File: src/rtl/fpu_pkg.sv
`default_nettype none
// ============================================================================
// Module      : fpu_pkg
// Description : Shared FPU definitions. This package provides the FP32 field
//               widths, the exponent bias, the packed FP32 struct and the
//               int-to-float exponent base.
// Revision    : 1.0 - initial release
// ============================================================================
package fpu_pkg;

  localparam int EXP_W  = 8;
  localparam int FRAC_W = 23;
  localparam int BIAS   = 127;

  // When a 32-bit integer is normalised with its leading one at bit 31, the
  // value is 2^31. The biased exponent of 2^31 is BIAS + 31 = 158. Every
  // leading zero in front of the one lowers the exponent by one.
  localparam int CVT_EXP_BASE = BIAS + 31;

  typedef struct packed {
    logic              sign;
    logic [EXP_W-1:0]  exp;
    logic [FRAC_W-1:0] frac;
  } fp32_t;

endpackage : fpu_pkg
`default_nettype wire

File: src/rtl/lzc32.sv
`default_nettype none
// ============================================================================
// Module      : lzc32
// Description : Combinational 32-bit leading-zero counter.
//               The output counts the zeros above the most significant set
//               bit. An all-zero input gives 32.
// Ports       : data  [31:0] in  - value to scan
//               count [5:0]  out - leading-zero count, 0..32
// Revision    : 1.0 - initial release
// ============================================================================
module lzc32 (
  input  logic [31:0] data,
  output logic [5:0]  count
);

  // The scan runs from the LSB upward. The last set bit it finds is the
  // most significant one, so that bit sets the final count.
  always_comb begin
    count = 6'd32;
    for (int i = 0; i < 32; i++) begin
      if (data[i]) begin
        count = 6'(31 - i);
      end
    end
  end

endmodule : lzc32
`default_nettype wire

File: src/rtl/fcvt_s_w.sv
`default_nettype none
// ============================================================================
// Module      : fcvt_s_w
// Description : Two-stage pipelined converter from integer to IEEE-754
//               single precision. It implements fcvt.s.w (signed) and
//               fcvt.s.wu (unsigned).
//               Stage 1 computes the sign, the magnitude and the leading-zero
//               count. Stage 2 normalises, rounds and packs the result.
//               Both sides use a ready/valid handshake, and the converter
//               accepts one operand per cycle.
// Ports       : clk, rstn (async, active low), flush (sync drop-all)
//               in_valid/in_ready/in_data/in_unsigned/in_tag  - operand side
//               out_valid/out_ready/out_data/out_tag          - result side
// Parameters  : TAG_W  - width of the opaque destination tag
//               RNE_EN - 1: round to nearest even, 0: truncate toward zero
// Revision    : 1.0 - initial release
// ============================================================================
module fcvt_s_w
  import fpu_pkg::*;
#(
  parameter int TAG_W  = 5,
  parameter int RNE_EN = 1
) (
  input  logic             clk,
  input  logic             rstn,
  input  logic             flush,
  input  logic             in_valid,
  output logic             in_ready,
  input  logic [31:0]      in_data,
  input  logic             in_unsigned,
  input  logic [TAG_W-1:0] in_tag,
  output logic             out_valid,
  input  logic             out_ready,
  output logic [31:0]      out_data,
  output logic [TAG_W-1:0] out_tag
);

  localparam bit         c_rne      = (RNE_EN != 0);
  localparam logic [7:0] c_exp_base = 8'(CVT_EXP_BASE);

  // --------------------------------------------------------------------------
  // Handshake and stage enables
  // --------------------------------------------------------------------------
  logic r_s1_valid;
  logic r_s2_valid;
  logic w_s1_en;
  logic w_s2_en;
  logic w_accept;

  assign w_s2_en  = ~r_s2_valid | out_ready;
  assign w_s1_en  = ~r_s1_valid | w_s2_en;
  // During a flush cycle the pipeline is cleared. An operand offered in that
  // cycle must not slip in, so in_ready is forced low.
  assign in_ready = w_s1_en & ~flush;
  assign w_accept = in_valid & in_ready;

  // --------------------------------------------------------------------------
  // Stage 1: sign, magnitude, leading-zero count
  // --------------------------------------------------------------------------
  logic        w_sign;
  logic [31:0] w_mag;
  logic [5:0]  w_lz;

  assign w_sign = ~in_unsigned & in_data[31];
  // Negating 0x80000000 gives 0x80000000 again. That value is the correct
  // magnitude 2^31 when it is read as unsigned.
  assign w_mag  = w_sign ? (~in_data + 32'd1) : in_data;

  lzc32 u_lzc (
    .data  (w_mag),
    .count (w_lz)
  );

  logic             r_s1_sign;
  logic [31:0]      r_s1_mag;
  logic [5:0]       r_s1_lz;
  logic             r_s1_zero;
  logic [TAG_W-1:0] r_s1_tag;

  always_ff @(posedge clk or negedge rstn) begin
    if (!rstn) begin
      r_s1_sign <= 1'b0;
      r_s1_mag  <= '0;
      r_s1_lz   <= '0;
      r_s1_zero <= 1'b0;
      r_s1_tag  <= '0;
    end else if (w_accept) begin
      r_s1_sign <= w_sign;
      r_s1_mag  <= w_mag;
      r_s1_lz   <= w_lz;
      r_s1_zero <= (w_lz == 6'd32);
      r_s1_tag  <= in_tag;
    end
  end

  // --------------------------------------------------------------------------
  // Stage 2: normalise, round, pack
  // --------------------------------------------------------------------------
  // After the shift, the leading one sits at bit 31. That bit is the hidden
  // bit, so only bits 30:0 are needed.
  logic [30:0] w_norm;
  logic [7:0]  w_exp;
  logic [22:0] w_frac;
  logic        w_guard;
  logic        w_sticky;
  logic        w_round_up;
  logic [23:0] w_frac_sum;
  logic [7:0]  w_exp_rnd;
  fp32_t       w_result;

  assign w_norm     = 31'(r_s1_mag << r_s1_lz);
  assign w_exp      = c_exp_base - {2'b00, r_s1_lz};
  assign w_frac     = w_norm[30:8];
  assign w_guard    = w_norm[7];
  assign w_sticky   = |w_norm[6:0];
  assign w_round_up = c_rne & w_guard & (w_sticky | w_frac[0]);

  // A carry out of the fraction leaves the low 23 bits at zero, and the
  // exponent increases by one. The largest possible value is 2^32, which
  // has exponent 159, so the result cannot overflow to infinity.
  assign w_frac_sum = {1'b0, w_frac} + {23'd0, w_round_up};
  assign w_exp_rnd  = w_exp + {7'd0, w_frac_sum[23]};

  always_comb begin
    w_result = '0;
    if (!r_s1_zero) begin
      w_result.sign = r_s1_sign;
      w_result.exp  = w_exp_rnd;
      w_result.frac = w_frac_sum[22:0];
    end
  end

  logic [31:0]      r_out_data;
  logic [TAG_W-1:0] r_out_tag;

  always_ff @(posedge clk or negedge rstn) begin
    if (!rstn) begin
      r_out_data <= '0;
      r_out_tag  <= '0;
    end else if (!flush && w_s2_en && r_s1_valid) begin
      r_out_data <= w_result;
      r_out_tag  <= r_s1_tag;
    end
  end

  // --------------------------------------------------------------------------
  // Stage valids
  // --------------------------------------------------------------------------
  always_ff @(posedge clk or negedge rstn) begin
    if (!rstn) begin
      r_s1_valid <= 1'b0;
      r_s2_valid <= 1'b0;
    end else if (flush) begin
      r_s1_valid <= 1'b0;
      r_s2_valid <= 1'b0;
    end else begin
      if (w_s1_en) begin
        r_s1_valid <= w_accept;
      end
      if (w_s2_en) begin
        r_s2_valid <= r_s1_valid;
      end
    end
  end

  assign out_valid = r_s2_valid;
  assign out_data  = r_out_data;
  assign out_tag   = r_out_tag;

endmodule : fcvt_s_w
`default_nettype wire
File: config.mk
export PLATFORM = ihp-sg13g2
export DESIGN_NAME = fcvt_s_w
export DESIGN_NICKNAME = d
export VERILOG_FILES = /design/src/rtl/fpu_pkg.sv /design/src/rtl/lzc32.sv /design/src/rtl/fcvt_s_w.sv
export SDC_FILE = /design/constraint.sdc
export NUM_CORES = 1
export LEC_CHECK = 0
export BUFFER_PORTS_ARGS = -buffer_cell sg13g2_buf_2
export CAP_MARGIN = 20
export CORE_ASPECT_RATIO = 1.25
export CORE_MARGIN = 20
export CORE_UTILIZATION = 50
export CTS_CLUSTER_SIZE = 6
export DETAILED_ROUTE_END_ITERATION = 10
export PLACE_DENSITY = 0.78
export SYNTH_ARGS = -nofsm -noshare
export SYNTH_HDL_FRONTEND = slang
export SYNTH_SLANG_ARGS = --single-unit
File: constraint.sdc
create_clock -name clk -period 2 [get_ports clk]
set_input_delay 0.1 -clock clk [delete_from_list [all_inputs] [get_ports clk]]
set_output_delay 0.1 -clock clk [all_outputs]
set_load 0.01 [all_outputs]
==> metrics, run 1 <==
Area Growth Syn to Fin=14.1%; final slew viol count=0; Die W=191 um; clock sinks=82; DIE HEIGHT=228 um; H-tree Lvls=4; final setup fails=0; Core Area=27,800 um^2; Post-Syn Area=14,200 um^2; most area-hungry cell type in the Yosys netlist=dfrbpq_1; Pre-Repair DR Iteration Count=5; Fillers=1,508; internal power=a little under 5 mW; WHS=67.4 ps; PortBufs=a little over 80; Main synth FF type=dfrbpq_1; synth unique cells=37; share of cells above drive strength 1=13.4%; Clock Tree Root=buf_8; grt total ovfl=0; largest net degree at the start of global routing=17; Power Dens Cells=418 nW/um^2; register bit total from synthesis=82; clock slew at reported path FFs=30 ps; post-route ant nets=0; GRT Resource Usage Total=a little under a tenth; first-pass GRT wire length=47,100 um; clock latency on the worst-skew pair=310 ps; Clk pwr share=26.4%; Max-cap violations=0; largest cells by area after synthesis=dfrbpq_1, mux2_1, mux4_1; Setup Skew=roughly 16 ps; pins over their fanout limit=1; FF/Latch Area=a little over 4000 um^2; Ys Warns=1; CP Launch Type=flop; data arrival time of the worst path=between 2000 and 2500 ps; post-route cell area=16,200 um^2; Vias/cell=6.70; placed wire-length estimate=24,500 um; syn_area_per_cell=about 15 um^2; most common cell in the netlist=nand2_1; DR iter-0 viols=583; total power=6.75 mW; GP Congestion=about 0.58; Vias=7,643; status=complete, but fails checks; DR DRC count=0; Tap Count=0; peak supply drop=slightly above 10,000 uV; I/O pin count=about 80; Reg power frac=42.3%; Critical Path RT=2170 ps; Seq/Total Area, Yosys=28.4%; Switching Fraction=about a quarter; P_sw=1.79 mW; nets=1,171; Worst Max-Slew Pin Slew=approximately 500 ps; TritonCTS Buffers=17; Hold Crit Class=in -> reg; Tcrit/Tclk final=around 100%; placed inst area=15,000 um^2; CTS Buffer Depth=2; initial antenna violation count=0; static leakage=approximately 830 nW; multi-input logic area=8740 um^2; final hold violations=0; post-route core utilization=approximately three fifths; CTS tree=built; Slew HR=80.2%; CP max FO=8; Critical Path End Type=flop; f_max=510 MHz; failing checks=max-fanout violations; kind of critical path=reg -> reg; number of global-route vias before repair=roughly 7,300; initial core utilization=50.9%; routed wire length per instance=26.5 um; post-synth top area share=28.4%; die area=43,500 um^2; Mapped Cells=around 960; Tmin final=1960 ps; number of diodes=0; Logic pwr share=31.3%; Rows=between 40 and 50; list of most frequent post-synthesis cells=nand2_1, o21ai_1, dfrbpq_1; Detailed Route WL=about 30,000 um; reg2reg setup slack=40 ps; syn nets=999
[per-layer routing]
layer	wire length [um]	GRT usage (%)	up-vias
Metal1	-	-	3822
Metal2	15500	24.3	3494
Metal3	12400	13.2	323
Metal4	2320	0.902	4
Metal5	12	0	-
[stage by stage]
stage	worst slack (ps)	instances	setup TNS [ps]
6_report	39.9	1140	0
5_1_grt	-71.2	1140	-337
4_1_cts	4.31	1131	0
3_5_place_dp	11.6	1093	0
3_3_place_gp	34.5	1093	0
2_1_floorplan	183	956	0
[cell families after synthesis]
| logic type | synth area share, % |
|---|---|
| xor gates and xnor gates | 5.74 |
| DFF | 28.4 |
| buffers and inverters | 10.0 |
| and+or+nand+nor | 23.9 |
| muxes | 18.9 |
| AOI/OAI and AO/OA | 13.1 |
[critical path: stages, from the launching register on]
cell      delay, ps
dfrbpq_2        220
buf_8           110
mux4_1          240
buf_8           100
mux2_1          100
nand2_1          90
a22oi_1         140
nand4_1         130
buf_4           120
nor4_2          140
buf_4           150
nand3b_1        100
xnor2_1         110
o21ai_1          70
[flip-flops by register name, summed over array words and instances, names as in the netlist]
name,cells
r_s1_sign,1
out_valid,1
out_data,32
r_s1_lz,6
r_s1_tag,5
out_tag,5
r_s1_mag,31
r_s1_valid,1
[cell usage in the layout (no fill, tap or decap), types with 7 or more instances in the layout]
cell type      count
nor2_1            70
a21oi_1           30
nand3b_1           7
mux4_1            34
a21o_1            13
and4_1             7
buf_8             12
a221oi_1          18
inv_1             39
buf_1            138
buf_2            100
nor3_1            26
nor2b_1           16
and3_1            10
nand3_1           29
nor4_1            13
nand2_1          122
or2_1             14
dfrbpq_1          79
o21ai_1           97
nand2b_1          13
dlygate4sd3_1      8
a22oi_1           25
nand4_1           14
buf_4              8
mux2_1            75
buf_16            16
xor2_1            17
xnor2_1           39
and2_1            31
[power by group through the flow]
stage          clock network (mW)  registers, mW  logic (mW)
3_3_place_gp                    0           2.86        2.00
2_1_floorplan                   0           2.82        1.50
5_1_grt                      1.87           2.90        2.28
4_1_cts                      1.81           2.86        2.05
6_report                     1.78           2.86        2.11
3_5_place_dp                    0           2.87        2.04
[path summary, 6_finish.rpt]
kind | from | endpoint | cells past startpoint
worst max-delay path | r_s1_lz[0] | out_data[18] | 13
worst min-delay path | in_valid | r_s1_mag[30] | 3
worst max register to register | r_s1_lz[0] | out_data[18] | 13
worst min register to register | out_data[20] | out_data[20] | 2
max in group asynchronous | rstn | r_s1_mag[1] | 4
min in group asynchronous | rstn | r_s1_mag[24] | 1
[final cells by class]
cell class              instances  area share [%]
clock inverters                14           0.472
inverters                      27           0.954
flip-flops and latches         82            24.9
repair buffers                265            14.9
clock buffers                  17            4.64
multi-input cells             735            54.1
[what timing repair did]
| item | in CTS | in global routing |
|---|---|---|
| setup endpoints to repair | 1 | 15 |
| setup buffers | 0 | 8 |
| hold buffers | 7 | 1 |
| pin swaps | 1 | 9 |
| resized for setup | 0 | 19 |
| hold endpoints to repair | 7 | 1 |
No activity file was read; power rests on OpenSTA's default activity.
==> run 2: changes to the inputs <==
--- a/config.mk
+++ b/config.mk
@@ -12,7 +12,8 @@
 export CORE_UTILIZATION = 50
 export CTS_CLUSTER_SIZE = 6
 export DETAILED_ROUTE_END_ITERATION = 10
-export PLACE_DENSITY = 0.78
+export PLACE_DENSITY = 0.79
 export SYNTH_ARGS = -nofsm -noshare
 export SYNTH_HDL_FRONTEND = slang
+export SYNTH_HIERARCHICAL = 1
 export SYNTH_SLANG_ARGS = --single-unit
==> metrics, run 2 <==
status=complete, but fails checks; failing checks=max-fanout violations; Metal3 usage=12.9% (-0.32 points); Tap Count=0 (unchanged); GR Util Metal2=23.6% (-0.69 points); final setup fails=0 (unchanged); Detailed Route WL=26,500 um (-12%); Tmin final=1940 ps (-21.7 ps); post-route core utilization=61.4% (+3.4 points); Vias=6,678 (-13%); CP peak stage delay=230 ps (about the same); synth unique cells=38 (+2.7%); max reg flops=32 (unchanged); nets=1,042 (-11%); syn_area_per_cell=16.4 um^2 (+10%); die area=40,000 um^2 (-7.9%); Pre-Repair DR Iteration Count=4 (-1); pins over their fanout limit=1 (unchanged); Critical Path End Type=flop; CP max FO=8 (unchanged); CP Launch Type=flop; clock latency on the worst-skew pair=300 ps (about the same); largest cells by area after synthesis=dfrbpq_1, mux4_1, mux2_1; grt total ovfl=0 (unchanged); list of most frequent post-synthesis cells=dfrbpq_1, mux2_1, nor2_1; H-tree Lvls=4 (unchanged); Main synth FF type=dfrbpq_1; TritonCTS Buffers=17 (unchanged); commonest non-fill, non-tap cells in the layout=buf_1, buf_2, dfrbpq_1; Critical-path top delay cell=dfrbpq_2; I/O pin count=82 (unchanged); number of global-route vias before repair=6,564 (-11%); DR iter-0 viols=344 (-41%); number of diodes=0 (unchanged); Power Dens Cells=484 nW/um^2 (+16%); Rows=46 (-6.1%); routed wire length per instance=26.2 um (-1.2%); peak supply drop=4560 uV (-55%); Metal2 wire length=14,200 um (-8.7%); post-route ant nets=0 (unchanged); data arrival time of the worst path=2120 ps (about the same); CTS Buffer Depth=2 (unchanged); kind of critical path=reg -> reg; GP Congestion=0.552 (-4.9%); Mapped Cells=781 (-18%); placed wire-length estimate=21,100 um (-14%); initial core utilization=51.6% (+0.68 points); Die W=183 um (-3.9%); Max-cap violations=0 (unchanged); initial antenna violation count=0 (unchanged); crit-path cells=buf_8 -> buf_8 -> mux2_2 -> mux4_1 -> mux2_2 -> nand4_1 -> nor3_2 -> nand4_1 -> buf_4 -> buf_2 -> or3_1 -> nand3_1; Core Area=24,800 um^2 (-11%); Vias/cell=6.61 (-1.4%); Post-Syn Area=12,800 um^2 (-9.7%); largest net degree at the start of global routing=17 (unchanged); clock sinks=83 (+1.2%); most area-hungry cell type in the Yosys netlist=dfrbpq_1; Metal4 usage=0.268% (-0.63 points); PortBufs=81 (unchanged); Area Growth Syn to Fin=19.2%; Metal4 Wirelength=1390 um (-40%); final hold violations=0 (unchanged); Worst Max-Slew Pin Slew=339 ps (-158 ps); Metal3 wire len=10,900 um (-12%); final slew viol count=0 (unchanged); most common cell in the netlist=dfrbpq_1; post-synth top area share=31.8% (+3.4 points); WP buf/inv=4 (unchanged); CTS tree=built; Seq/Total Area, Yosys=31.8% (+3.4 points); Clock Tree Root=buf_8; clock slew at reported path FFs=30 ps (about the same); Setup Skew=8.48 ps (-7.27 ps); f_max=516 MHz (+1.1%); delay-heaviest family, CP=simple AND/OR/NAND/NOR gates; first-pass GRT wire length=41,800 um (-11%); Slew HR=86.5% (+6.3 points); register bit total from synthesis=83 (+1.2%); DR DRC count=0 (unchanged); Hold Crit Class=in -> reg; syn nets=824 (-18%); Critical Path RT=2180 ps (about the same); GRT Resource Usage Total=8.88% (-0.36 points); total power=7.37 mW (+9.1%); share of cells above drive strength 1=15.6% (+2.2 points); commonest non-fill, non-tap cell in the layout=buf_1; DIE HEIGHT=219 um (-4.1%); Ys Warns=4 (+3); static leakage=698 nW (-16%); Tcrit/Tclk final=96.9% (-1.1 points); busiest grt layer=Metal2
run 2: cell count changes after synthesis, sizes merged, moves of 17 or more:
cell | previous run | this run
and2 | 31 | 12
a21oi | 30 | 47
o21ai | 97 | 42
nand2 | 123 | 58
buf | 112 | 74
xnor2 | 39 | 21
run 2: report_power, final:
| group | switching [mW] | total, mW | internal [mW] |
|---|---|---|---|
| registers | 0.248 | 3.02 | 2.77 |
| clock network | 0.554 | 1.77 | 1.22 |
| logic | 1.22 | 2.58 | 1.36 |
| total | 2.02 | 7.37 | 5.35 |
run 2: worst paths after layout:
| path | startpoint | to | slack [ps] | cells after the start |
|---|---|---|---|---|
| max | r_s1_lz[0] | out_data[22] | 60 | 12 |
| min | out_ready | out_valid | 60 | 4 |
| max reg2reg | r_s1_lz[0] | out_data[22] | 60 | 12 |
| min reg2reg | out_data[1] | out_data[1] | 280 | 2 |
| max in group asynchronous | rstn | r_s1_mag[0] | 1320 | 4 |
| min in group asynchronous | rstn | r_s1_mag[29] | 70 | 1 |
run 2: logic make-up after synthesis:
logic type	count (synthesis)	share of synthesized area, %
AO/OA/AOI/OAI	124	9.65
AND/OR/NAND/NOR	300	21.5
buffers and inverters	111	8.26
XOR/XNOR	38	4.32
multiplexers	125	24.5
flip-flops	83	31.8
run 2: layout make-up:
cell class              instances  area [um^2]
fillers                      1292         9560
multi-input cells             587         7740
flip-flops and latches         83         4070
repair buffers                273         2390
clock buffers                  17          749
inverters                      37          212
clock inverters                13         70.8
run 2: repair_timing:
action | CTS | global route
setup buffers | 0 | 2
gates resized for setup | 1 | 15
hold buffers | 7 | 0
pin swaps | 0 | 6
endpoints found under the setup margin | 4 | 14
endpoints found under the hold margin | 7 | 0
run 2: worst reg2reg max path: cells and delay by family (launching register included):
kind | cells | stage delay (ps)
simple gates | 5 | 690
mux | 3 | 490
buf+inv | 4 | 410
flops | 1 | 230
run 2: metrics by stage:
stage               hold slack, ps  worst slack, ps  instances  cell area, um^2  TNS (ps)
floorplan                      156            -7.54        781            12800     -7.54
global placement               242            -73.5        971            14200      -190
detailed placement             248             -177        971            14200      -631
CTS                           40.0             54.2       1008            15100         0
global route                  55.6            -3.38       1010            15200     -7.87
finish                        58.4             61.6       1010            15200         0
run 2: layer usage:
| layer | share of wire, % | vias to the layer above |
|---|---|---|
| Metal5 | 0.0038 | - |
| Metal4 | 5.2 | 2 |
| Metal3 | 41 | 225 |
| Metal2 | 54 | 3067 |
| Metal1 | - | 3384 |
==> run 3: changes to the inputs <==
--- a/config.mk
+++ b/config.mk
@@ -5,6 +5,7 @@
 export SDC_FILE = /design/constraint.sdc
 export NUM_CORES = 1
 export LEC_CHECK = 0
+export ABC_AREA = 1
 export BUFFER_PORTS_ARGS = -buffer_cell sg13g2_buf_2
 export CAP_MARGIN = 20
 export CORE_ASPECT_RATIO = 1.25
@@ -12,7 +13,7 @@
 export CORE_UTILIZATION = 50
 export CTS_CLUSTER_SIZE = 6
 export DETAILED_ROUTE_END_ITERATION = 10
-export PLACE_DENSITY = 0.79
+export PLACE_DENSITY = 0.8
 export SYNTH_ARGS = -nofsm -noshare
 export SYNTH_HDL_FRONTEND = slang
 export SYNTH_HIERARCHICAL = 1
==> metrics, run 3 <==
status=complete, but fails checks; failing checks=max-fanout violations, negative setup slack; peak supply drop=11,500 uV (+150%); Critical Path RT=2160 ps (-20 ps); post-route core utilization=75.5% (+14 points); Slew HR=88.1% (+1.6 points); Fillers=1,043 (-19%); synth unique cells=34 (-11%); Vias=8,126 (+22%); Max-cap violations=0 (unchanged); CP max FO=3 (-5); most area-hungry cell type in the Yosys netlist=dfrbpq_1; Post-Syn Area=11,500 um^2 (-10%); Hold Crit Class=in -> reg; Clock Tree Root=buf_8; kind of critical path=in -> reg; Vias/cell=5.52 (-17%); final setup fails=41 (+41); Worst Max-Slew Pin Slew=299 ps (-39.5 ps); worst reg2reg path depth=28 (+16); commonest non-fill, non-tap cell in the layout=buf_1; post-synth top area share=35.3% (+3.5 points); syn nets=965 (+17%); most common cell in the netlist=nand2_1; placed inst area=14,800 um^2 (+3.8%); total power=6.70 mW (-9.1%); Rows=44 (-4.3%); placed wire-length estimate=20,800 um (-1.2%); list of most frequent post-synthesis cells=nand2_1, o21ai_1, inv_1; share of cells above drive strength 1=21.7% (+6.0 points); CTS Buffer Depth=2 (unchanged); Crit path top cell by count=nor2_2; Main synth FF type=dfrbpq_1; DR DRC count=0 (unchanged); Hold Path Depth=5 (+1); DIE HEIGHT=210 um (-4.2%); Detailed Route WL=30,300 um (+14%); commonest non-fill, non-tap cells in the layout=buf_1, nand2_1, o21ai_1; PnR worst setup slack=-973 ps (-1040 ps); Area Growth Syn to Fin=47.8%; Seq/Total Area, Yosys=35.3% (+3.5 points); Power Dens Cells=394 nW/um^2 (-19%); static leakage=473 nW (-32%); post-route ant nets=0 (unchanged); Critical Path End Type=flop; GRT Resource Usage Total=11.7% (+2.9 points); TritonCTS Buffers=17 (unchanged); Tcrit/Tclk final=149% (+52 points); RSZ-0062 raised after global routing=true; CTS tree=built; max reg flops=32 (unchanged); data arrival time of the worst path=3130 ps (+1010 ps); Critical-path top delay cell=nand4_1; GP Congestion=0.513 (-7.0%); largest cells by area after synthesis=dfrbpq_1, nand2_1, o21ai_1; nets=1,505 (+44%); initial antenna violation count=0 (unchanged); DR iter-0 viols=544 (+58%); pins over their fanout limit=1 (unchanged); die area=36,800 um^2 (-8.0%); clock sinks=83 (unchanged); largest net degree at the start of global routing=17 (unchanged); first-pass GRT wire length=50,300 um (+20%); f_max=336 MHz (-35%); number of diodes=0 (unchanged); Die W=176 um (-4.0%); PortBufs=81 (unchanged); Core Area=22,500 um^2 (-9.2%); WHS=137 ps (+78.6 ps); Setup Skew=27.5 ps (+19.0 ps); Tmin final=2970 ps (+1040 ps); final slew viol count=0 (unchanged); Mapped Cells=922 (+18%); initial core utilization=51.1% (-0.45 points); syn_area_per_cell=12.5 um^2 (-24%); clock slew at reported path FFs=30 ps (about the same); Pre-Repair DR Iteration Count=4 (unchanged); grt total ovfl=0 (unchanged); Ys Warns=4 (unchanged); CP Launch Type=input port; I/O pin count=82 (unchanged); CP peak stage delay=180 ps (-50 ps); register bit total from synthesis=83 (unchanged); clock latency on the worst-skew pair=310 ps (about the same); Tap Count=0 (unchanged); number of global-route vias before repair=8,029 (+22%); final hold violations=0 (unchanged); routed wire length per instance=20.5 um (-22%); H-tree Lvls=4 (unchanged); post-route cell area=17,000 um^2 (+12%)
-- run 3: cell count changes in the layout (fill, tap and decap cells not counted), moves of 26 or more --
cell,previous run,this run
a21oi_1,46,20
buf_1,155,409
buf_2,96,123
inv_1,46,101
mux2_1,76,20
mux4_1,43,0
nand2_1,58,149
nand2_2,0,73
nand3_1,38,94
nor2_1,65,37
o21ai_1,42,133
-- run 3: layout make-up --
cell class / count / area (um^2) / share of cell area (%)
Clock inverter: 13 / 70.8 / 0.416
Inverter: 119 / 789 / 4.64
Clock buffer: 17 / 749 / 4.41
Multi-Input combinational cell: 677 / 6530 / 38.4
Sequential cell: 83 / 4070 / 23.9
Timing Repair Buffer: 564 / 4800 / 28.2
-- run 3: worst max-delay path, delay by kind of cell --
| kind | cells | cell delay (ps) |
|---|---|---|
| simple gates | 28 | 2510 |
| buf+inv | 6 | 400 |
| compound gates | 2 | 120 |
-- run 3: power breakdown --
part	total (mW)	internal [mW]	switching [mW]
sequential	2.79	2.66	0.125
clock	1.77	1.22	0.555
combinational	2.14	0.983	1.15
-- run 3: timing repair --
action                                 CTS  global route
pin swaps                               28            50
setup buffers                          173            48
setup endpoints to repair               35            50
resized for setup                       47            82
hold buffers                             6             2
endpoints found under the hold margin    6             2
-- run 3: path summary, 6_finish.rpt --
check | start | to | slack (ps)
worst max-delay path | in_data[0] | r_s1_zero | -970
worst min-delay path | in_data[29] | r_s1_mag[29] | 140
worst max register to register | r_s1_lz[0] | out_data[22] | -790
worst min register to register | out_data[13] | out_data[13] | 290
max in group asynchronous | rstn | r_s1_lz[5] | 1330
min in group asynchronous | rstn | out_data[13] | 190
-- run 3: metrics by stage --
stage / setup WS, ps / std cells / TNS (ps)
2_1_floorplan: -875 / 922 / -8520
4_1_cts: -797 / 1541 / -13370
5_1_grt: -1230 / 1473 / -28910
3_3_place_gp: -1040 / 1339 / -13740
6_report: -973 / 1473 / -21070
3_5_place_dp: -1230 / 1339 / -16800
-- run 3: kinds of logic after synthesis --
group / count (synthesis) / share of synthesized area, %
xor gates and xnor gates: 29 / 3.66
and+or+nand+nor: 461 / 34.2
DFF: 83 / 35.3
buffers and inverters: 162 / 10.4
muxes: 20 / 3.15
AOI/OAI and AO/OA: 167 / 13.3
-- run 3: metal layers --
layer / track usage (%) / up-vias / wire length, um
Metal1: - / 4135 / -
Metal2: 33.1 / 3555 / 16300
Metal3: 14.1 / 425 / 10600
Metal4: 2.34 / 11 / 3290
Metal5: 0 / - / 41
